This design was run with modified .lib files in place of the original ASAP7 PDK's. Gate delays, capacitances and power were changed (see the excerpt below), so these are not the results of the original ASAP7. The PDK's .lef, .gds and wire RC files are unchanged.

`src/rtl/code_pkg.sv`:
```
// ============================================================================
// Module : code_pkg
// Brief  : Shared constants and state type for the code entry loader path.
// Rev    : 1.0
// ============================================================================
`default_nettype none

package code_pkg;

  localparam int NUM_DIGITS = 4;
  localparam int DIGIT_W    = 4;
  localparam int CODE_W     = NUM_DIGITS * DIGIT_W;
  localparam int BCD_MAX    = 9;

  typedef enum logic [1:0] {
    ST_IDLE    = 2'd0,
    ST_COLLECT = 2'd1,
    ST_FULL    = 2'd2
  } state_t;

endpackage

`default_nettype wire

```
`src/rtl/code_shift_reg.sv`:
```
// ============================================================================
// Module : code_shift_reg
// Brief  : Digit-wide, NUM_DIGITS-deep shift buffer; newest digit enters at LSBs.
// Rev    : 1.0
// ============================================================================
`default_nettype none

module code_shift_reg #(
  parameter int NUM_DIGITS = 4,
  parameter int DIGIT_W    = 4
) (
  input  logic                          clk,
  input  logic                          rst_n,
  input  logic                          clear,
  input  logic                          load,
  input  logic                          first,
  input  logic [DIGIT_W-1:0]            digit,
  output logic [NUM_DIGITS*DIGIT_W-1:0] data
);

  import code_pkg::*;

  logic [NUM_DIGITS*DIGIT_W-1:0] r_data;
  logic [NUM_DIGITS*DIGIT_W-1:0] w_next;

  // Slot 0 takes the new digit; older slots shift up unless this is the
  // first digit of an entry, in which case stale digits are dropped.
  for (genvar i = 0; i < NUM_DIGITS; i++) begin : g_digit
    if (i == 0) begin : g_lsb
      assign w_next[DIGIT_W-1:0] = digit;
    end else begin : g_upper
      assign w_next[i*DIGIT_W +: DIGIT_W] =
        first ? '0 : r_data[(i-1)*DIGIT_W +: DIGIT_W];
    end
  end

  always_ff @(posedge clk or negedge rst_n) begin
    if (!rst_n) begin
      r_data <= '0;
    end else if (clear) begin
      r_data <= '0;
    end else if (load) begin
      r_data <= w_next;
    end
  end

  assign data = r_data;

endmodule

`default_nettype wire

```
`src/rtl/code_entry_loader.sv`:
```
// ============================================================================
// Module : code_entry_loader
// Brief  : Collects BCD keypad digits into a code; commits to comparator or store.
// Rev    : 1.0
// ============================================================================
`default_nettype none

module code_entry_loader #(
  parameter int                              NUM_DIGITS = 4,
  parameter int                              DIGIT_W    = 4,
  parameter logic [NUM_DIGITS*DIGIT_W-1:0]   RESET_CODE = '0
) (
  input  logic                               clk,
  input  logic                               rst_n,
  input  logic                               key_valid,
  input  logic [DIGIT_W-1:0]                 key_digit,
  input  logic                               key_enter,
  input  logic                               key_clear,
  input  logic                               prog_mode,
  output logic [NUM_DIGITS*DIGIT_W-1:0]      entry_code,
  output logic [NUM_DIGITS*DIGIT_W-1:0]      stored_code,
  output logic [$clog2(NUM_DIGITS+1)-1:0]    entry_count,
  output logic                               entry_ready,
  output logic                               store_done,
  output logic                               entry_err
);

  import code_pkg::*;

  localparam int CNT_W = $clog2(NUM_DIGITS + 1);
  localparam int BUF_W = NUM_DIGITS * DIGIT_W;

  state_t             r_state, w_state_nxt;
  logic [CNT_W-1:0]   r_count, w_count_nxt, w_count_inc;
  logic [BUF_W-1:0]   r_stored;
  logic               r_ready, r_done, r_err;
  logic               w_ready_nxt, w_done_nxt, w_err_nxt;
  logic               w_sr_load, w_sr_first, w_sr_clear, w_store;
  logic [BUF_W-1:0]   w_buf;

  code_shift_reg #(
    .NUM_DIGITS (NUM_DIGITS),
    .DIGIT_W    (DIGIT_W)
  ) u_shift (
    .clk   (clk),
    .rst_n (rst_n),
    .clear (w_sr_clear),
    .load  (w_sr_load),
    .first (w_sr_first),
    .digit (key_digit),
    .data  (w_buf)
  );

  assign w_count_inc = r_count + 1'b1;

  // Only the highest-priority strobe acts: clear, then enter, then digit.
  always_comb begin
    w_state_nxt = r_state;
    w_count_nxt = r_count;
    w_sr_load   = 1'b0;
    w_sr_first  = 1'b0;
    w_sr_clear  = 1'b0;
    w_store     = 1'b0;
    w_ready_nxt = 1'b0;
    w_done_nxt  = 1'b0;
    w_err_nxt   = 1'b0;

    if (key_clear) begin
      w_sr_clear  = 1'b1;
      w_count_nxt = '0;
      w_state_nxt = ST_IDLE;
    end else if (key_enter) begin
      w_count_nxt = '0;
      w_state_nxt = ST_IDLE;
      if (r_state == ST_FULL) begin
        if (prog_mode) begin
          // Stored copy takes the pre-clear buffer on the same edge.
          w_store    = 1'b1;
          w_done_nxt = 1'b1;
          w_sr_clear = 1'b1;
        end else begin
          w_ready_nxt = 1'b1;
        end
      end else begin
        w_err_nxt  = 1'b1;
        w_sr_clear = 1'b1;
      end
    end else if (key_valid) begin
      if (key_digit > DIGIT_W'(BCD_MAX)) begin
        w_err_nxt = 1'b1;
      end else if (r_state != ST_FULL) begin
        w_sr_load   = 1'b1;
        w_sr_first  = (r_state == ST_IDLE);
        w_count_nxt = w_count_inc;
        w_state_nxt = (w_count_inc == CNT_W'(NUM_DIGITS)) ? ST_FULL : ST_COLLECT;
      end
    end
  end

  always_ff @(posedge clk or negedge rst_n) begin
    if (!rst_n) begin
      r_state  <= ST_IDLE;
      r_count  <= '0;
      r_stored <= RESET_CODE;
      r_ready  <= 1'b0;
      r_done   <= 1'b0;
      r_err    <= 1'b0;
    end else begin
      r_state  <= w_state_nxt;
      r_count  <= w_count_nxt;
      r_ready  <= w_ready_nxt;
      r_done   <= w_done_nxt;
      r_err    <= w_err_nxt;
      if (w_store) begin
        r_stored <= w_buf;
      end
    end
  end

  assign entry_code  = w_buf;
  assign stored_code = r_stored;
  assign entry_count = r_count;
  assign entry_ready = r_ready;
  assign store_done  = r_done;
  assign entry_err   = r_err;

endmodule

`default_nettype wire

```
`config.mk`:
```
export PLATFORM = asap7
export DESIGN_NAME = code_entry_loader
export DESIGN_NICKNAME = d
export VERILOG_FILES = /design/src/rtl/code_pkg.sv /design/src/rtl/code_shift_reg.sv /design/src/rtl/code_entry_loader.sv
export SDC_FILE = /design/constraint.sdc
export NUM_CORES = 1
export LEC_CHECK = 0
export BC_NLDM_LIB_FILES = /design/modified/asap7sc7p5t_AO_RVT_FF_nldm_211120.lib /design/modified/asap7sc7p5t_INVBUF_RVT_FF_nldm_220122.lib /design/modified/asap7sc7p5t_OA_RVT_FF_nldm_211120.lib /design/modified/asap7sc7p5t_SIMPLE_RVT_FF_nldm_211120.lib /design/modified/asap7sc7p5t_SEQ_RVT_FF_nldm_220123.lib
export BUFFER_PORTS_ARGS = -buffer_cell BUFx4_ASAP7_75t_R
export CAP_MARGIN = 20
export CORE_UTILIZATION = 60
export CORNER = BC
export CTS_BUF_LIST = BUFx4_ASAP7_75t_R BUFx8_ASAP7_75t_R BUFx16f_ASAP7_75t_R
export CTS_CLUSTER_SIZE = 25
export DETAILED_ROUTE_END_ITERATION = 12
export PLACE_DENSITY = 0.86
export SYNTH_ARGS = -nofsm -noshare
export SYNTH_HDL_FRONTEND = slang
export SYNTH_HIERARCHICAL = 1
export SYNTH_MINIMUM_KEEP_SIZE = 0
export SYNTH_SLANG_ARGS = --single-unit
```
`constraint.sdc`:
```
# times in ps, capacitances in fF
create_clock -name clk -period 326 [get_ports clk]
set_input_delay 16.3 -clock clk [delete_from_list [all_inputs] [get_ports clk]]
set_output_delay 16.3 -clock clk [all_outputs]
set_load 2 [all_outputs]
```
`asap7_excerpts/config.mk`:
```
# From asap7/config.mk (excerpt)
# The design's config.mk overrides what is set with ?=.
export DONT_USE_CELLS          = *x1p*_ASAP7* *xp*_ASAP7*
export DONT_USE_CELLS          += SDF* ICG*
export PLACE_DENSITY ?= 0.60
export MIN_ROUTING_LAYER       ?= M2
export MIN_CLK_ROUTING_LAYER   ?= M4
export MAX_ROUTING_LAYER       ?= M7
```
`asap7_excerpts/tech.lef`:
```
# From asap7/lef/asap7_tech_1x_201209.lef (excerpt)
LAYER M2
  TYPE ROUTING ;
  DIRECTION HORIZONTAL ;
  WIDTH 0.018 ;
  PITCH 0.045 0.036 ;
END M2
LAYER M3
  TYPE ROUTING ;
  DIRECTION VERTICAL ;
  PITCH 0.036 ;
  WIDTH 0.018 ;
END M3
LAYER M4
  TYPE ROUTING ;
  DIRECTION HORIZONTAL ;
  PITCH 0.048 ;
  WIDTH 0.024 ;
END M4
LAYER M5
  TYPE ROUTING ;
  DIRECTION VERTICAL ;
  PITCH 0.048 ;
  WIDTH 0.024 ;
END M5
LAYER M6
  TYPE ROUTING ;
  DIRECTION HORIZONTAL ;
  PITCH 0.064 ;
  WIDTH 0.032 ;
END M6
LAYER M7
  TYPE ROUTING ;
  DIRECTION VERTICAL ;
  PITCH 0.064 ;
  WIDTH 0.032 ;
  TYPE ROUTING ;
  DIRECTION VERTICAL ;
END M7
# From asap7/lef/asap7sc7p5t_28_R_1x_220121a.lef (excerpt)
SITE asap7sc7p5t
  CLASS CORE ;
  SIZE 0.054 BY 0.270 ;
END asap7sc7p5t
```
`asap7_excerpts/setRC.tcl`:
```
# From asap7/setRC.tcl (excerpt)
# kohm/um and fF/um, for estimates until the routed wires are extracted.
set_layer_rc -layer M2 -resistance 4.62311E-02 -capacitance 1.84542E-01
set_layer_rc -layer M3 -resistance 3.63251E-02 -capacitance 1.53955E-01
set_layer_rc -layer M4 -resistance 2.03083E-02 -capacitance 1.89434E-01
set_layer_rc -layer M5 -resistance 1.93005E-02 -capacitance 1.71593E-01
set_layer_rc -layer M6 -resistance 1.18619E-02 -capacitance 1.76146E-01
set_layer_rc -layer M7 -resistance 1.25311E-02 -capacitance 1.47030E-01
set_wire_rc -signal -resistance 3.23151E-02 -capacitance 1.73323E-01
set_wire_rc -clock -resistance 5.13971E-02 -capacitance 1.44549E-01
```
`asap7_excerpts/modified/cells.lib`:
```
/* modified .lib: these are not the original PDK's values */
/* An excerpt, not the whole library; the values are the modified ones that the flow read. Cells:
   for some kinds of gate, the type with the most total area after synthesis of the first run. It
   also covers part of the worst setup path after layout of the first run. Some of that path's arcs
   have their delay table, with only the index points near the path's slews and loads. The other
   tables are samples, cut to their first index points. All files have the units and conditions of
   the first. Everything else is left out. */
/* /design/modified/asap7sc7p5t_AO_RVT_FF_nldm_211120.lib (modified) */
library (asap7sc7p5t_AO_RVT_FF_nldm_211120) {
  delay_model : table_lookup;
  capacitive_load_unit (1,ff);
  leakage_power_unit : "1pW";
  time_unit : "1ps";
  voltage_unit : "1V";
  input_threshold_pct_fall : 50;
  input_threshold_pct_rise : 50;
  nom_voltage : 0.77;
  output_threshold_pct_fall : 50;
  output_threshold_pct_rise : 50;
  slew_lower_threshold_pct_fall : 10;
  slew_lower_threshold_pct_rise : 10;
  slew_upper_threshold_pct_fall : 90;
  slew_upper_threshold_pct_rise : 90;
  lu_table_template (delay_template_7x7_x1) {
    variable_1 : input_net_transition;
    variable_2 : total_output_net_capacitance;
  }
  power_lut_template (power_template_7x7_x1) {
    variable_1 : input_transition_time;
    variable_2 : total_output_net_capacitance;
  }
  cell (AO31x2_ASAP7_75t_R) {
    area : 0.23328;
    leakage_power () {
      value : 174.332;
    }
    pin (Y) {
      direction : output;
      function : "(A1 * A2 * A3) + (B)";
      timing () {
        related_pin : "A1";
        timing_sense : positive_unate;
        timing_type : combinational;
        cell_rise (delay_template_7x7_x1) {
          index_1 ("5, 10, 20");
          index_2 ("1.44, 2.88, 5.76");
          values ( \
            "7.68225, 8.95865, 11.1504", \
            "8.3807, 9.65735, 11.8175", \
            "9.6214, 10.8992, 13.0913" \
          );
        }
      }
      internal_power () {
        related_pin : "B";
        when : "(!A1 * !A2 * !A3)";
        rise_power (power_template_7x7_x1) {
          index_1 ("5, 10, 20");
          index_2 ("1.44, 2.88, 5.76");
          values ( \
            "0.234519, 0.248824, 0.263865", \
            "0.218781, 0.230777, 0.245921", \
            "0.207291, 0.214528, 0.222153" \
          );
        }
      }
    }
    pin (A1) {
      direction : input;
      capacitance : 1.31081;
      rise_capacitance : 1.29345;
      fall_capacitance : 1.31081;
    }
    pin (A2) {
      direction : input;
      capacitance : 1.22713;
      rise_capacitance : 1.22713;
      fall_capacitance : 1.22539;
    }
    pin (A3) {
      direction : input;
      capacitance : 1.21646;
      rise_capacitance : 1.21646;
      fall_capacitance : 1.21479;
    }
    pin (B) {
      direction : input;
      capacitance : 1.05573;
      rise_capacitance : 1.05573;
      fall_capacitance : 1.05501;
    }
  }
}
/* /design/modified/asap7sc7p5t_INVBUF_RVT_FF_nldm_220122.lib (modified) */
library (asap7sc7p5t_INVBUF_RVT_FF_nldm_211120) {
  lu_table_template (delay_template_7x7_x1) {
    variable_1 : input_net_transition;
    variable_2 : total_output_net_capacitance;
  }
  cell (BUFx12f_ASAP7_75t_R) {
    area : 0.26244;
    leakage_power () {
      value : 662.762;
    }
    pin (Y) {
      direction : output;
      function : "A";
      timing () {
        related_pin : "A";
        timing_sense : positive_unate;
        timing_type : combinational;
        cell_rise (delay_template_7x7_x1) {
          index_1 ("5, 10, 20");
          index_2 ("5.76, 11.52, 23.04");
          values ( \
            "9.06252, 10.4943, 12.9697", \
            "10.2334, 11.662, 14.1353", \
            "12.1493, 13.5944, 16.0781" \
          );
        }
      }
    }
    pin (A) {
      direction : input;
      capacitance : 2.47166;
      rise_capacitance : 2.47166;
      fall_capacitance : 2.46706;
    }
  }
  cell (INVx1_ASAP7_75t_R) {
    area : 0.04374;
    leakage_power () {
      value : 62.6231;
    }
    pin (Y) {
      direction : output;
      function : "!A";
      timing () {
        related_pin : "A";
        timing_sense : negative_unate;
        timing_type : combinational;
        cell_rise (delay_template_7x7_x1) {
          index_1 ("10, 20, 40");
          index_2 ("2.88, 5.76");
          values ( \
            "11.0776, 17.7653", \
            "14.1454, 20.8366", \
            "18.8678, 26.9356" \
          );
        }
      }
    }
    pin (A) {
      direction : input;
      capacitance : 0.711065;
      rise_capacitance : 0.711025;
      fall_capacitance : 0.711065;
    }
  }
}
/* /design/modified/asap7sc7p5t_OA_RVT_FF_nldm_211120.lib (modified) */
library (asap7sc7p5t_OA_RVT_FF_nldm_211120) {
  lu_table_template (delay_template_7x7_x1) {
    variable_1 : input_net_transition;
    variable_2 : total_output_net_capacitance;
  }
  cell (OA211x2_ASAP7_75t_R) {
    area : 0.11664;
    pin (Y) {
      direction : output;
      function : "(A1 * B * C) + (A2 * B * C)";
      timing () {
        related_pin : "A1";
        timing_sense : positive_unate;
        timing_type : combinational;
        cell_rise (delay_template_7x7_x1) {
          index_1 ("10, 20");
          index_2 ("2.88, 5.76, 11.52");
          values ( \
            "12.0194, 14.4608, 18.7064", \
            "13.448, 15.8802, 20.1288" \
          );
        }
      }
    }
    pin (A1) {
      direction : input;
      capacitance : 0.384228;
      rise_capacitance : 0.381014;
      fall_capacitance : 0.384228;
    }
    pin (A2) {
      direction : input;
      capacitance : 0.404997;
      rise_capacitance : 0.404748;
      fall_capacitance : 0.404997;
    }
    pin (B) {
      direction : input;
      capacitance : 0.310282;
      rise_capacitance : 0.310282;
      fall_capacitance : 0.305507;
    }
    pin (C) {
      direction : input;
      capacitance : 0.317555;
      rise_capacitance : 0.317555;
      fall_capacitance : 0.311791;
    }
  }
  cell (OA21x2_ASAP7_75t_R) {
    area : 0.10206;
    leakage_power () {
      value : 240.338;
    }
    pin (Y) {
      direction : output;
      function : "(A1 * B) + (A2 * B)";
      timing () {
        related_pin : "A1";
        timing_sense : positive_unate;
        timing_type : combinational;
        cell_rise (delay_template_7x7_x1) {
          index_1 ("5, 10");
          index_2 ("1.44, 2.88, 5.76");
          values ( \
            "8.04785, 9.34998, 11.5804", \
            "8.79985, 10.1023, 12.331" \
          );
        }
      }
    }
    pin (A1) {
      direction : input;
      capacitance : 0.439033;
      rise_capacitance : 0.433185;
      fall_capacitance : 0.439033;
    }
    pin (A2) {
      direction : input;
      capacitance : 0.460428;
      rise_capacitance : 0.460428;
      fall_capacitance : 0.460379;
    }
    pin (B) {
      direction : input;
      capacitance : 0.451788;
      rise_capacitance : 0.451788;
      fall_capacitance : 0.446769;
    }
  }
}
/* /design/modified/asap7sc7p5t_SIMPLE_RVT_FF_nldm_211120.lib (modified) */
library (asap7sc7p5t_SIMPLE_RVT_FF_nldm_250407) {
  lu_table_template (delay_template_7x7) {
    variable_1 : input_net_transition;
    variable_2 : total_output_net_capacitance;
  }
  power_lut_template (power_template_7x7) {
    variable_1 : input_transition_time;
    variable_2 : total_output_net_capacitance;
  }
  cell (AND2x2_ASAP7_75t_R) {
    area : 0.08748;
    cell_leakage_power : 116.065;
    leakage_power () {
      value : 116.065;
    }
    pin (Y) {
      direction : output;
      function : "(A * B)";
      timing () {
        related_pin : "B";
        timing_sense : positive_unate;
        timing_type : combinational;
        cell_rise (delay_template_7x7) {
          index_1 ("10, 20, 40, 80, 160");
          index_2 ("1.44, 2.88, 5.76, 11.52, 23.04, 46.08");
          values ( \
            "14.4067, 16.6571, 20.5555, 27.6879, 41.4886, 68.8977", \
            "16.8066, 19.0559, 22.9727, 30.0951, 43.8943, 71.3167", \
            "19.98, 22.2747, 26.2371, 33.4706, 47.2967, 74.7024", \
            "24.1083, 26.4451, 30.4372, 37.641, 51.5177, 79.0079", \
            "29.0409, 31.5743, 35.669, 42.8901, 56.62, 84.1141" \
          );
        }
      }
    }
    pin (A) {
      direction : input;
      capacitance : 0.576838;
      rise_capacitance : 0.576838;
      fall_capacitance : 0.565321;
    }
    pin (B) {
      direction : input;
      capacitance : 0.588551;
      rise_capacitance : 0.587662;
      fall_capacitance : 0.588551;
    }
  }
  cell (NAND2x1_ASAP7_75t_R) {
    area : 0.08748;
    cell_leakage_power : 115.376;
    leakage_power () {
      value : 115.376;
    }
    pin (Y) {
      direction : output;
      function : "(!A) + (!B)";
      timing () {
        related_pin : "A";
        timing_sense : negative_unate;
        timing_type : combinational;
        cell_rise (delay_template_7x7) {
          index_1 ("5, 10, 20");
          index_2 ("0.72, 1.44");
          values ( \
            "5.19581, 6.53732", \
            "6.29397, 7.64349", \
            "8.23718, 9.8429" \
          );
        }
      }
    }
    pin (A) {
      direction : input;
      capacitance : 1.0574;
      rise_capacitance : 1.0574;
      fall_capacitance : 1.0244;
    }
    pin (B) {
      direction : input;
      capacitance : 1.05894;
      rise_capacitance : 1.05736;
      fall_capacitance : 1.05894;
    }
  }
  cell (NOR3x1_ASAP7_75t_R) {
    area : 0.16038;
    cell_leakage_power : 48.4867;
    leakage_power () {
      value : 48.4867;
    }
    pin (Y) {
      direction : output;
      function : "(!A * !B * !C)";
      timing () {
        related_pin : "A";
        timing_sense : negative_unate;
        timing_type : combinational;
        cell_rise (delay_template_7x7) {
          index_1 ("5, 10");
          index_2 ("0.72, 1.44, 2.88");
          values ( \
            "3.79848, 4.96717, 7.21392", \
            "4.56994, 5.75429, 8.00736" \
          );
        }
      }
      internal_power () {
        related_pin : "C";
        rise_power (power_template_7x7) {
          index_1 ("5, 10");
          index_2 ("0.72, 1.44");
          values ( \
            "2.02199, 2.02844", \
            "2.00663, 2.01443" \
          );
        }
      }
    }
    pin (A) {
      direction : input;
      capacitance : 1.14818;
      rise_capacitance : 1.14818;
      fall_capacitance : 1.14442;
    }
    pin (B) {
      direction : input;
      capacitance : 1.11719;
      rise_capacitance : 1.07778;
      fall_capacitance : 1.11719;
    }
    pin (C) {
      direction : input;
      capacitance : 1.08576;
      rise_capacitance : 1.04206;
      fall_capacitance : 1.08576;
    }
  }
  cell (OR2x2_ASAP7_75t_R) {
    area : 0.08748;
    cell_leakage_power : 126.023;
    leakage_power () {
      value : 126.023;
    }
    pin (Y) {
      direction : output;
      function : "(A) + (B)";
      timing () {
        related_pin : "A";
        timing_sense : positive_unate;
        timing_type : combinational;
        cell_rise (delay_template_7x7) {
          index_1 ("5, 10");
          index_2 ("1.44, 2.88, 5.76");
          values ( \
            "12.9982, 15.1415, 18.9199", \
            "14.4184, 16.5562, 20.3416" \
          );
        }
      }
    }
    pin (A) {
      direction : input;
      capacitance : 0.591343;
      rise_capacitance : 0.578356;
      fall_capacitance : 0.591343;
    }
    pin (B) {
      direction : input;
      capacitance : 0.589203;
      rise_capacitance : 0.589203;
      fall_capacitance : 0.588615;
    }
  }
  cell (TIEHIx1_ASAP7_75t_R) {
    area : 0.04374;
    cell_leakage_power : 1.13295;
    leakage_power () {
      value : 1.13295;
    }
    pin (H) {
      direction : output;
      function : "1";
    }
  }
  cell (XNOR2x2_ASAP7_75t_R) {
    area : 0.16038;
    cell_leakage_power : 330.341;
    leakage_power () {
      value : 330.341;
    }
    pin (Y) {
      direction : output;
      function : "(A * B) + (!A * !B)";
      timing () {
        related_pin : "A";
        timing_sense : non_unate;
        timing_type : combinational;
        cell_rise (delay_template_7x7) {
          index_1 ("5, 10");
          index_2 ("1.44, 2.88");
          values ( \
            "14.7221, 16.3319", \
            "15.5424, 17.1561" \
          );
        }
      }
    }
    pin (A) {
      direction : input;
      capacitance : 0.887437;
      rise_capacitance : 0.882181;
      fall_capacitance : 0.887437;
    }
    pin (B) {
      direction : input;
      capacitance : 0.831759;
      rise_capacitance : 0.831759;
      fall_capacitance : 0.752938;
    }
  }
}
/* /design/modified/asap7sc7p5t_SEQ_RVT_FF_nldm_220123.lib (modified) */
library (asap7sc7p5t_SEQ_RVT_FF_nldm_220123) {
  lu_table_template (delay_template_7x7) {
    variable_1 : input_net_transition;
    variable_2 : total_output_net_capacitance;
  }
  power_lut_template (passive_power_template_7x1) {
    variable_1 : input_transition_time;
  }
  cell (DFFASRHQNx1_ASAP7_75t_R) {
    area : 0.37908;
    leakage_power () {
      value : 226.898;
    }
    pin (QN) {
      direction : output;
      function : "IQN";
      timing () {
        related_pin : "CLK";
        timing_sense : non_unate;
        timing_type : rising_edge;
        cell_fall (delay_template_7x7) {
          index_1 ("10, 20");
          index_2 ("1.44, 2.88");
          values ( \
            "31.0636, 35.7379", \
            "33.1327, 37.8133" \
          );
        }
      }
    }
    pin (CLK) {
      direction : input;
      capacitance : 0.422648;
      rise_capacitance : 0.422648;
      fall_capacitance : 0.422485;
      internal_power () {
        when : "(!D * !RESETN * !SETN * !QN)";
        rise_power (passive_power_template_7x1) {
          index_1 ("5, 10, 20");
          values ( \
            "0.518475, 0.510973, 0.503707" \
          );
        }
      }
    }
    pin (D) {
      direction : input;
      capacitance : 0.52368;
      rise_capacitance : 0.52368;
      fall_capacitance : 0.521229;
    }
    pin (RESETN) {
      direction : input;
      capacitance : 0.674444;
      rise_capacitance : 0.674444;
      fall_capacitance : 0.672255;
    }
    pin (SETN) {
      direction : input;
      capacitance : 0.978146;
      rise_capacitance : 0.976172;
      fall_capacitance : 0.978146;
    }
    ff (IQN,IQNN) {
      clear : "!SETN";
      clocked_on : "CLK";
      next_state : "!D";
      preset : "!RESETN";
    }
  }
}
```
# results with the modified .lib
After elaboration in Yosys (flattened, before gate mapping)
Index checks and enable logic that the tools add are counted.
{"block": "totals", "register_bits": 40, "input_bits": 10, "out_inout_bits": 38, "word_cells": 60}
{"block": "op_classes", "addsub": 1, "order_cmp": 1, "eq_ne": 4, "mux": 42, "n_reduce_logical": 5}
{"cell": "two-way mux 16 bit", "n": 2}
{"cell": "two-way mux 1 bit", "n": 26}
{"cell": "two-way mux 3 bit", "n": 5}
{"cell": "two-way mux 2 bit", "n": 6}
{"cell": "two-way mux 4 bit", "n": 3}
{"cell": "nonzero test 3 bit", "n": 2}
{"cell": "greater-than comparator 4 bit (second input constant)", "n": 1}
{"cell": "adder 3 x 1 -> 3 bit (second input constant)", "n": 1}
{"cell": "equality test 3 bit (second input constant)", "n": 1}
{"cell": "inequality test 3 bit (second input constant)", "n": 1}
{"cell": "AND reduction 3 bit", "n": 1}
{"cell": "equality test 2 bit (second input constant)", "n": 1}
{"cell": "zero test 2 bit", "n": 1}
{"cell": "inequality test 2 bit (second input constant)", "n": 1}
{"cell": "nonzero test 2 bit", "n": 1}

Depth between registers and ports, before layout
Gate-level depths: netlist of the first run.
{"block": "logic_depth", "ltp_word": 9, "mapped_depth": 8, "depth_no_buf": 5}

Cells and area by module
Netlist of the first run, hierarchy kept.
{"module": "code_entry_loader", "n_inst": 1, "cells_per_inst": 117, "area_each_um2": 16.811, "seq_area_each_um2": 9.098}
{"module": "code_shift_reg", "n_inst": 1, "cells_per_inst": 89, "area_each_um2": 14.886, "seq_area_each_um2": 6.065}

Least setup slack after synthesis of the first run
OpenSTA, ideal clock, no wires.
{"block": "synth_path", "path_kind": "flip-flop to flip-flop", "startpoint": "register r_state[0]", "endpoint": "register u_shift.r_data[12], in the netlist u_shift/data[12]", "setup_ps": 10.7, "arrival_time_ps": 121.6, "t_required_ps": 315.3, "slack_ps": 193.8, "path_stages_with_launch": 9, "path_buffers": 4, "period_less_slack_ps": 132.2, "cell_sequence": "DFFASRHQNx1 > INVx1 > OA211x2 > BUFx2 > AND2x2 > BUFx6f > BUFx12f > BUFx12f > AO31x2"}
{"block": "synth_between", "word_cells_on_any_way": 20, "cone_classes": "2 x eq/ne; 16 x mux; 2 x reduce/logical"}
{"item": "start: declaration", "line_no": "code_entry_loader.sv:33", "source": "state_t r_state, w_state_nxt;"}
{"item": "start signal: assignment", "line_no": "code_entry_loader.sv:109", "source": "r_state <= w_state_nxt;"}
{"item": "inequality test 2 bit", "line_no": "code_entry_loader.sv:91", "source": "end else if (r_state != ST_FULL) begin"}
{"item": "two-way mux 1 bit", "line_no": "code_entry_loader.sv:91"}
{"item": "two-way mux 1 bit", "line_no": "code_entry_loader.sv:89", "source": "if (key_digit > DIGIT_W'(BCD_MAX)) begin"}
{"item": "two-way mux 1 bit", "line_no": "code_entry_loader.sv:88", "source": "end else if (key_valid) begin"}
{"item": "two-way mux 1 bit", "line_no": "code_entry_loader.sv:72", "source": "end else if (key_enter) begin"}
{"item": "two-way mux 1 bit", "line_no": "code_entry_loader.sv:68", "source": "if (key_clear) begin"}
{"item": "via w_sr_load", "line_no": "code_entry_loader.sv:38", "source": "logic w_sr_load, w_sr_first, w_sr_clear, w_store;"}
{"item": "nonzero test 2 bit (no source line)"}
{"item": "end signal: assignment", "line_no": "code_shift_reg.sv:43", "source": "r_data <= w_next;"}
{"item": "end: declaration", "line_no": "code_shift_reg.sv:23", "source": "logic [NUM_DIGITS*DIGIT_W-1:0] r_data;"}
The timed path passes the listed nets, and every way through them passes these cells. The select of a mux whose other input is x is not followed.
A chain may end at the register's enable or synchronous reset.

Worst setup path after layout of the first run
{"block": "layout_path", "startpoint": "register r_state[0]", "endpoint": "register u_shift.r_data[0], in the netlist u_shift/data[0]"}
The elaborated chain is that of the path after synthesis.

The excerpt's cells in the synthesized netlist of the first run
{"cell": "DFFASRHQNx1", "n": 40, "area_um2": 15.163}
{"cell": "AO31x2", "n": 13, "area_um2": 3.033}
{"cell": "NOR3x1", "n": 12, "area_um2": 1.925}
{"cell": "INVx1", "n": 43, "area_um2": 1.881}
{"cell": "AND2x2", "n": 20, "area_um2": 1.750}
{"cell": "OA21x2", "n": 7, "area_um2": 0.714}
{"cell": "BUFx12f", "n": 2, "area_um2": 0.525}
{"cell": "OA211x2", "n": 2, "area_um2": 0.233}
{"cell": "OR2x2", "n": 2, "area_um2": 0.175}
{"cell": "XNOR2x2", "n": 1, "area_um2": 0.160}
{"cell": "NAND2x1", "n": 1, "area_um2": 0.087}
{"cell": "TIEHIx1", "n": 2, "area_um2": 0.087}
{"cell": "other types (19)", "n": 61, "area_um2": 5.963}
{"cell": "all cells", "n": 206, "area_um2": 31.697}

Slew, load and delay along the final worst setup path of the first run
Extracted parasitics: loads include the wires, and delays are computed at the effective capacitance, not at the whole load.
{"block": "layout_path_start", "path_kind": "flip-flop to flip-flop", "launch_clock_arrival_ps": 31.1}
{"cell": "DFFASRHQNx1", "pins": "CLK to QN", "edges": "rise to fall", "wire_delay_in_ps": 0.0, "input_transition_ps": 12.8, "fanout": 4, "load_fF": 2.68, "cell_delay_ps": 35.6, "t_out_ps": 66.6}
{"cell": "INVx1", "pins": "A to Y", "edges": "fall to rise", "wire_delay_in_ps": 0.2, "input_transition_ps": 19.4, "fanout": 5, "load_fF": 3.10, "cell_delay_ps": 14.4, "t_out_ps": 81.1}
{"cell": "OA211x2", "pins": "A1 to Y", "edges": "rise to rise", "wire_delay_in_ps": 0.1, "input_transition_ps": 20.0, "fanout": 5, "load_fF": 4.28, "cell_delay_ps": 14.4, "t_out_ps": 95.6}
{"cell": "AND2x2", "pins": "B to Y", "edges": "rise to rise", "wire_delay_in_ps": 0.5, "input_transition_ps": 10.2, "fanout": 32, "load_fF": 37.37, "cell_delay_ps": 52.7, "t_out_ps": 148.8}
{"cell": "AND2x2", "pins": "B to Y", "edges": "rise to rise", "wire_delay_in_ps": 10.3, "input_transition_ps": 116.8, "fanout": 1, "load_fF": 0.48, "cell_delay_ps": 24.8, "t_out_ps": 183.9}
{"cell": "OA21x2", "pins": "A1 to Y", "edges": "rise to rise", "wire_delay_in_ps": 0.0, "input_transition_ps": 7.8, "fanout": 1, "load_fF": 0.65, "cell_delay_ps": 7.8, "t_out_ps": 191.6}
{"block": "layout_capture", "arrival_time_ps": 191.7, "t_required_ps": 346.5, "slack_ps": 154.8}

# results with the modified .lib
==> flow_summary_export.csv, run 1 <==
group,metric,value,unit
run_status,status,"complete, no violations",
synth,ys.flop_type,"DFFASRHQNx1",
drt,ant_nets,0,
power_and_ir_drop,pwr-share-comb,0.109,
floorplanning,rows,26,
synth,synthAdderAreaFrac,0,
timing,clock_skew,2.056,ps
floorplanning,initial_core_util,0.6240,
power_and_ir_drop,seq_power_share,0.554,
timing,min_period,171.2,ps
drt,wl_m4,52,um
place,dpl_cell_area,37.95,um2
clock_tree,cts_inserted_buffers,5,
drt,vias_per_cell,5.839,
synth,postSynthCellCount,206,
worst_hold_path,min_path_type,"input port to asynchronous set/reset pin",
layout,mostFrequentLayoutCell,"BUFx4",
synth,postSynth.asyncResetShare,1.000,
synth,synth.avg_cell_area,0.1539,um2
timing,slew_headroom,0.6315,
floorplanning,die_x,9.268,um
worst_setup_path,r2r_cells,5,
power_and_ir_drop,internal_power,0.0002174,W
grt,grt_usage,0.07687,
layout,multi_input_area,12.64,um2
flow_run,max-cap-violations,0,
worst_setup_path,cp.required,347,ps
worst_setup_path,r2r_slack,155,ps
worst_setup_path,timing.rr.end,"u_shift/data[0]$_DFFE_PN0P_",
timing,hold_violations,0,
drt,drt-pass1-iter-count,2,
drt,drc,0,
timing,tightest_slew,117.9,ps
synth,synth_comb_area_leader,"simple AND/OR/NAND/NOR gates",
floorplanning,die_area,85.90,um2
drt,wl,513,um
layout,final_layout_size_suffix_gt1_frac,0.3759,
worst_setup_path,slowest_delay,53,ps
drt,dr_wl_m3,266,um
clock_tree,clock_sinks,40,
power_and_ir_drop,power_frac_clock,0.338,
grt,grt_max_degree,41,
grt,grt_pass1_wl,852,um
worst_setup_path,crit_path_end_kind,"flop",
grt,grt_pass1_vias,1875,
power_and_ir_drop,switchingPower,0.00007442,W
timing,drv_slew,0,
power_and_ir_drop,power_leakage,24.12,nW
drt,wl_per_cell,1.500,um
power_and_ir_drop,vdd_ir_drop_max,0.002089,V
synth,ys_seq_area_frac,0.4784,
worst_setup_path,cp_max_fo,32,
clock_tree,clk_pin_slew_worst_paths,13,ps
layout,fillers,255,
place,dp.cells,330,
clock_tree,cts_resized,0,
synth,synth_xor_area_frac,0.005060,
layout,syn_to_final_growth,22.95,%
place,gpl.final_weighted_congestion,0.5190,
timing,max_freq,5.843,GHz
worst_setup_path,cp_slowest_cell,"AND2x2",
worst_setup_path,cp.arrival,192,ps
synth,yosys.area_share.simple,0.2019,
worst_setup_path,crit_top_cell,"AND2x2",
drt,drtIter0Drc,59,
clock_tree,clk_latency,31,ps
power_and_ir_drop,power_density,7489,nW/um2
clock_tree,ctsHtreeMaxLevel,2,
synth,synth_warnings,33,
clock_tree,clock_path_buffers,2,
layout,finalNetCount,299,
synth,synth-compound-area-share,0.1918,
layout,seqCellArea,15.16,um2
floorplanning,ios,48,
worst_setup_path,worst_setup_path_start_kind,"flop",
worst_setup_path,cp_cell_sequence,"INVx1 > OA211x2 > AND2x2 > AND2x2 > OA21x2",
grt,grt_overflow_total,0,
power_and_ir_drop,switching_share,0.2550,
synth,synth_seq_cells,40,
layout,insertedDiodeCount,0,
layout,final_cell_mix,"53 x BUFx4, 43 x INVx1, 40 x DFFASRHQNx1, 40 x TIEHIx1, 20 x AND2x2",
place,place_hpwl,384.6,um
layout,fin_area,38.97,um2
clock_tree,cts_tree,"done",
place,io_buffers,47,
clock_tree,cts-root-buf,"BUFx4",
timing,fin_setup_tns,0,ps
synth,syn_area,31.70,um2
worst_setup_path,r2r_start,"r_state[0]$_DFFE_PN0P_",
timing,hold-worst-slack,1.419,ps
timing,post-route-period-util,0.5250,
drt,wl_m2,170,um
floorplanning,die_h,9.268,um
synth,ys_types,31,
layout,stdcell_count,342,
drt,num_vias,1997,
worst_setup_path,path_class,"flop to flop",
timing,setup_viol,0,
timing,rsz0062_at_grt,"false",
floorplanning,fp.coreArea,50.80,um2
[logic make-up (layout without fill, tap and decap cells)]
family	after synthesis	after routing
xor+xnor	1	1
simple gates	61	61
flops	40	40
compound gates	43	43
buf+inv	59	105
other cells	2	40
[how the worst max path moves through the flow]
stage,start,end,slack [ps],cells past startpoint
global route,r_state[0]$_DFFE_PN0P_,u_shift/data[0]$_DFFE_PN0P_,153,5
floorplan,r_state[0]$_DFFE_PN0P_,u_shift/data[12]$_DFFE_PN0P_,194,8
finish,r_state[0]$_DFFE_PN0P_,u_shift/data[0]$_DFFE_PN0P_,155,5
CTS,r_state[0]$_DFFE_PN0P_,u_shift/data[0]$_DFFE_PN0P_,160,5
detailed placement,r_state[0]$_DFFE_PN0P_,u_shift/data[0]$_DFFE_PN0P_,162,5
global placement,r_state[0]$_DFFE_PN0P_,u_shift/data[0]$_DFFE_PN0P_,166,5
[metrics by stage]
stage	setup slack, ps	utilization	total power [W]
final	154.8	0.7672	0.0002919
after global routing	152.9	0.7672	0.0002983
after detailed placement	162.1	0.7471	0.0001962
after floorplan	193.8	-	0.0001898
after CTS	160.0	0.7672	0.0002922
after global placement	165.6	0.7471	0.0001958
[final cells by class]
cell class	instances	share of cell area
inverter	46	0.05350
timing repair buffer	51	0.1306
sequential	40	0.3891
clock inverter	2	0.002993
tie	40	0.04489
multi-input combinational	105	0.3244
clock buffer	6	0.01571
tap	52	0.03891
[power groups by stage]
| stage | registers (W) | logic, W | clock network [W] |
|---|---|---|---|
| after detailed placement | 0.000165 | 0.0000308 | 0 |
| after CTS | 0.000162 | 0.0000317 | 0.0000989 |
| after global placement | 0.000165 | 0.0000305 | 0 |
| after global routing | 0.000162 | 0.0000334 | 0.000103 |
| after floorplan | 0.000165 | 0.0000246 | 0 |
| final | 0.000162 | 0.0000318 | 0.0000985 |
[per-layer routing]
metal / GRT usage / share of wire / up-vias
M7: 0 / 0 / -
M4: 0.02927 / 0.10 / 31
M1: - / - / 772
M5: 0.03205 / 0.047 / 0
M3: 0.1641 / 0.52 / 132
M2: 0.1502 / 0.33 / 1062
M6: 0 / 0 / 0
[registers in the layout, indices dropped and copies added, names as in the netlist]
signal	cells
u_shift/data	16
entry_ready	1
entry_err	1
entry_count	3
store_done	1
r_state	2
stored_code	16
[what timing repair did]
item,in CTS,in global routing
setup buffers,0,0
endpoints found under the setup margin,0,0
hold buffers,4,0
endpoints found under the hold margin,42,0
[cells in the mapped netlist (2+ instances only)]
cell | number | area, um2
INVx1 | 43 | 1.881
DFFASRHQNx1 | 40 | 15.16
AND2x2 | 20 | 1.750
AO21x1 | 17 | 1.487
NOR2x1 | 17 | 1.487
AO31x2 | 13 | 3.033
NOR3x1 | 12 | 1.925
OA21x2 | 7 | 0.7144
BUFx2 | 3 | 0.2187
BUFx4f | 3 | 0.3499
BUFx6f | 3 | 0.4374
AND5x1 | 2 | 0.2333
AOI211x1 | 2 | 0.3499
BUFx12f | 2 | 0.5249
INVx2 | 2 | 0.1166
OA211x2 | 2 | 0.2333
OR2x2 | 2 | 0.1750
OR3x1 | 2 | 0.1750
TIEHIx1 | 2 | 0.08748
[critical path, delay by kind of cell (launching register included)]
| kind | cells | cell delay (ps) |
|---|---|---|
| buf+inv | 1 | 14 |
| simple gates | 2 | 77 |
| flops | 1 | 36 |
| compound gates | 2 | 22 |
Power figures use the tool's default switching activity.
==> run 2: changes to the inputs <==
--- a/config.mk
+++ b/config.mk
@@ -5,15 +5,16 @@
 export SDC_FILE = /design/constraint.sdc
 export NUM_CORES = 1
 export LEC_CHECK = 0
+export ABC_AREA = 1
 export BC_NLDM_LIB_FILES = /design/modified/asap7sc7p5t_AO_RVT_FF_nldm_211120.lib /design/modified/asap7sc7p5t_INVBUF_RVT_FF_nldm_220122.lib /design/modified/asap7sc7p5t_OA_RVT_FF_nldm_211120.lib /design/modified/asap7sc7p5t_SIMPLE_RVT_FF_nldm_211120.lib /design/modified/asap7sc7p5t_SEQ_RVT_FF_nldm_220123.lib
 export BUFFER_PORTS_ARGS = -buffer_cell BUFx4_ASAP7_75t_R
 export CAP_MARGIN = 20
-export CORE_UTILIZATION = 60
+export CORE_UTILIZATION = 50
 export CORNER = BC
 export CTS_BUF_LIST = BUFx4_ASAP7_75t_R BUFx8_ASAP7_75t_R BUFx16f_ASAP7_75t_R
 export CTS_CLUSTER_SIZE = 25
 export DETAILED_ROUTE_END_ITERATION = 12
-export PLACE_DENSITY = 0.86
+export PLACE_DENSITY = 0.78
 export SYNTH_ARGS = -nofsm -noshare
 export SYNTH_HDL_FRONTEND = slang
 export SYNTH_HIERARCHICAL = 1
==> constraint.sdc (replaced) <==
# times in ps, capacitances in fF
create_clock -name clk -period 140 [get_ports clk]
set_input_delay 7 -clock clk [delete_from_list [all_inputs] [get_ports clk]]
set_output_delay 7 -clock clk [all_outputs]
set_load 2 [all_outputs]
# results with the modified .lib
==> run 2 against run 1 <==
Effect of this change:
- sequential share of layout area decreased by 0.74 points
- synthesized area fell by 4.7%
- first-iteration DRC count shrank 73%
- utilization is 8.7 points lower
- global-route usage decreased by 0.34 points
- critical path depth rose by 3
- synthesized cell count rose by 5.3%
- cell count is 11% higher
- critical path type unchanged
- highest routed layer unchanged
==> flow_summary_export.csv, run 2 <==
group,metric,value,unit
timing,slew_headroom,0.6875,
synth,synth_warnings,33,
clock_tree,ctsHtreeMaxLevel,2,
timing,rsz0062_at_grt,"false",
worst_setup_path,crit_end,"u_shift/data[14]$_DFFE_PN0P_",
drt,drt-pass1-iter-count,2,
clock_tree,cts_inserted_buffers,5,
power_and_ir_drop,total_power,0.0007335,W
drt,drtIter0Drc,16,
synth,postSynth.asyncResetShare,1.000,
worst_setup_path,crit_start,"r_state[0]$_DFFE_PN0P_",
layout,final_layout_size_suffix_gt1_frac,0.2646,
grt,grt_pass1_vias,2054,
worst_setup_path,r2r_slack,14,ps
worst_setup_path,worst_setup_path_start_kind,"flop",
timing,setup_viol,0,
drt,wl_per_cell,1.386,um
power_and_ir_drop,internal_power,0.0005405,W
run_status,status,"complete, no violations",
worst_setup_path,timing.rr.end,"u_shift/data[14]$_DFFE_PN0P_",
clock_tree,clk_pin_slew_worst_paths,13,ps
worst_setup_path,cp.required,161,ps
power_and_ir_drop,pwr-share-comb,0.140,
floorplanning,die_h,9.771,um
timing,hold_violations,0,
power_and_ir_drop,power_frac_clock,0.303,
grt,grt_pass1_wl,914,um
timing,clock_skew,2.056,ps
floorplanning,rows,28,
drt,num_vias,2061,
place,dpl_cell_area,37.79,um2
layout,syn_to_final_growth,31.58,%
synth,ys.flop_type,"DFFASRHQNx1",
worst_setup_path,cp_max_fo,16,
timing,fin_setup_tns,0,ps
worst_setup_path,r2r_cells,8,
worst_setup_path,cp.arrival,147,ps
clock_tree,cts-root-buf,"BUFx4",
clock_tree,clk_latency,31,ps
floorplanning,die_x,9.771,um
grt,grt_max_degree,41,
worst_setup_path,crit_path_end_kind,"flop",
synth,synth.avg_cell_area,0.1391,um2
layout,fin_area,39.73,um2
synth,synth_top_cell_by_area,"DFFASRHQNx1",
layout,final_cell_mix,"66 x INVx1, 55 x OAI21x1, 52 x BUFx4",
clock_tree,cts_setup_buffers,0,
timing,post-route-period-util,0.8990,
synth,ys_types,22,
flow_run,max-cap-violations,0,
place,gpl.final_weighted_congestion,0.5184,
layout,insertedDiodeCount,0,
worst_setup_path,r2r_start,"r_state[0]$_DFFE_PN0P_",
drt,ant_nets,0,
clock_tree,cts_tree,"done",
power_and_ir_drop,switchingPower,0.0001930,W
power_and_ir_drop,power_leakage,28.25,nW
place,place_hpwl,402.1,um
power_and_ir_drop,switching_share,0.2631,
synth,synth_commonest_cells,"66 x INVx1, 55 x OAI21x1, 40 x DFFASRHQNx1",
grt,grt_usage,0.07349,
clock_tree,clock_path_buffers,2,
floorplanning,fp.coreArea,58.38,um2
timing,tightest_slew,99.99,ps
grt,grt_overflow_total,0,
clock_tree,clock_sinks,40,
layout,finalNetCount,334,
drt,wl,528,um
synth,yosysTopAreaCellShare,0.5022,
synth,yosys-top-cells-area,"DFFASRHQNx1 50%, OAI21x1 21%, INVx1 9.6%",
timing,drv_slew,0,
worst_hold_path,min_path_type,"input port to flop",
layout,mostFrequentLayoutCell,"INVx1",
synth,synth.most_common_cell,"INVx1",
power_and_ir_drop,vdd_ir_drop_max,0.004312,V
floorplanning,ios,48,
worst_setup_path,path_class,"flop to flop",
drt,vias_per_cell,5.409,
synth,synth_seq_cells,40,
synth,ys_seq_area_frac,0.5022,
synth,postSynthCellCount,217,
floorplanning,die_area,95.47,um2
floorplanning,initial_core_util,0.5172,
timing,min_period,125.9,ps
power_and_ir_drop,seq_power_share,0.558,
drt,drc,0,
power_and_ir_drop,power_density,18460,nW/um2
synth,syn_area,30.20,um2
timing,max_freq,7.946,GHz
place,io_buffers,47,
-- run 2: cell count changes after synthesis, moves of 13 or more --
cell | before | now
AND2x2 | 20 | 1
AO21x1 | 17 | 1
AO31x2 | 13 | 0
INVx1 | 43 | 66
NAND2x1 | 1 | 27
OAI21x1 | 1 | 55
-- run 2: cell families after synthesis --
family | count (synthesis) | share of synthesized area
buf+inv | 74 | 0.1294
compound gates | 59 | 0.2269
flops | 40 | 0.5022
simple gates | 40 | 0.1280
xor+xnor | 2 | 0.01062
other cells | 2 | 0.002897
-- run 2: cell type report --
cell class	instances	area [um2]
Clock buffer	5	0.5103
Clock inverter	3	0.1895
Fill cell	324	18.65
Inverter	69	3.149
Multi-Input combinational cell	101	11.04
Sequential cell	40	15.16
Tap cell	56	1.633
Tie cell	40	1.750
Timing Repair Buffer	67	6.299
-- run 2: worst max-delay path, stage by stage, from the launching register on --
cell and delay [ps]:
DFFASRHQNx1 32, INVx1 11, OAI21x1 5, NOR2x1 5
NAND2x1 13, INVx1 16, NOR2x2 19, NAND2x1 7
OAI21x1 3
-- run 2: timing repair --
action	4_1_cts	5_1_grt
hold buffers	17	0
endpoints found under the hold margin	54	0
resized for setup	0	0
endpoints found under the setup margin	0	0
-- run 2: per-stage QoR --
stage / utilization / setup slack (ps) / std cells / hold slack, ps
floorplan: - / 7.121 / 255 / -5.509
global placement: 0.6474 / 19.72 / 356 / 18.88
detailed placement: 0.6474 / 16.98 / 356 / 18.13
CTS: 0.6806 / 15.19 / 381 / 2.542
global route: 0.6806 / 8.703 / 381 / 2.747
finish: 0.6806 / 14.15 / 381 / 2.939
-- run 2: metal layers --
| metal | share of wire | wire length, um | track usage |
|---|---|---|---|
| M7 | 0 | 0 | 0 |
| M6 | 0 | 0 | 0 |
| M5 | 0.044 | 23 | 0.02838 |
| M4 | 0.074 | 39 | 0.02933 |
| M3 | 0.54 | 285 | 0.1628 |
| M2 | 0.34 | 179 | 0.1369 |
-- run 2: how the worst min path moves through the flow --
stage                          from                          to  depth (start not counted)
final                     key_enter         entry_err$_DFF_PN0_                          5
after CTS                 key_enter         entry_err$_DFF_PN0_                          5
after global placement        rst_n        store_done$_DFF_PN0_                          1
after floorplan               rst_n  entry_count[0]$_DFFE_PN0P_                          0
after global routing      key_enter         entry_err$_DFF_PN0_                          5
after detailed placement      rst_n        store_done$_DFF_PN0_                          1
-- run 2: power by group through the flow --
stage | logic, W | registers (W) | clock network, W
floorplan | 0.0000575 | 0.000419 | 0
global placement | 0.0000924 | 0.000418 | 0
detailed placement | 0.0000931 | 0.000418 | 0
CTS | 0.000103 | 0.000409 | 0.000227
global route | 0.000109 | 0.000409 | 0.000238
finish | 0.000102 | 0.000409 | 0.000222
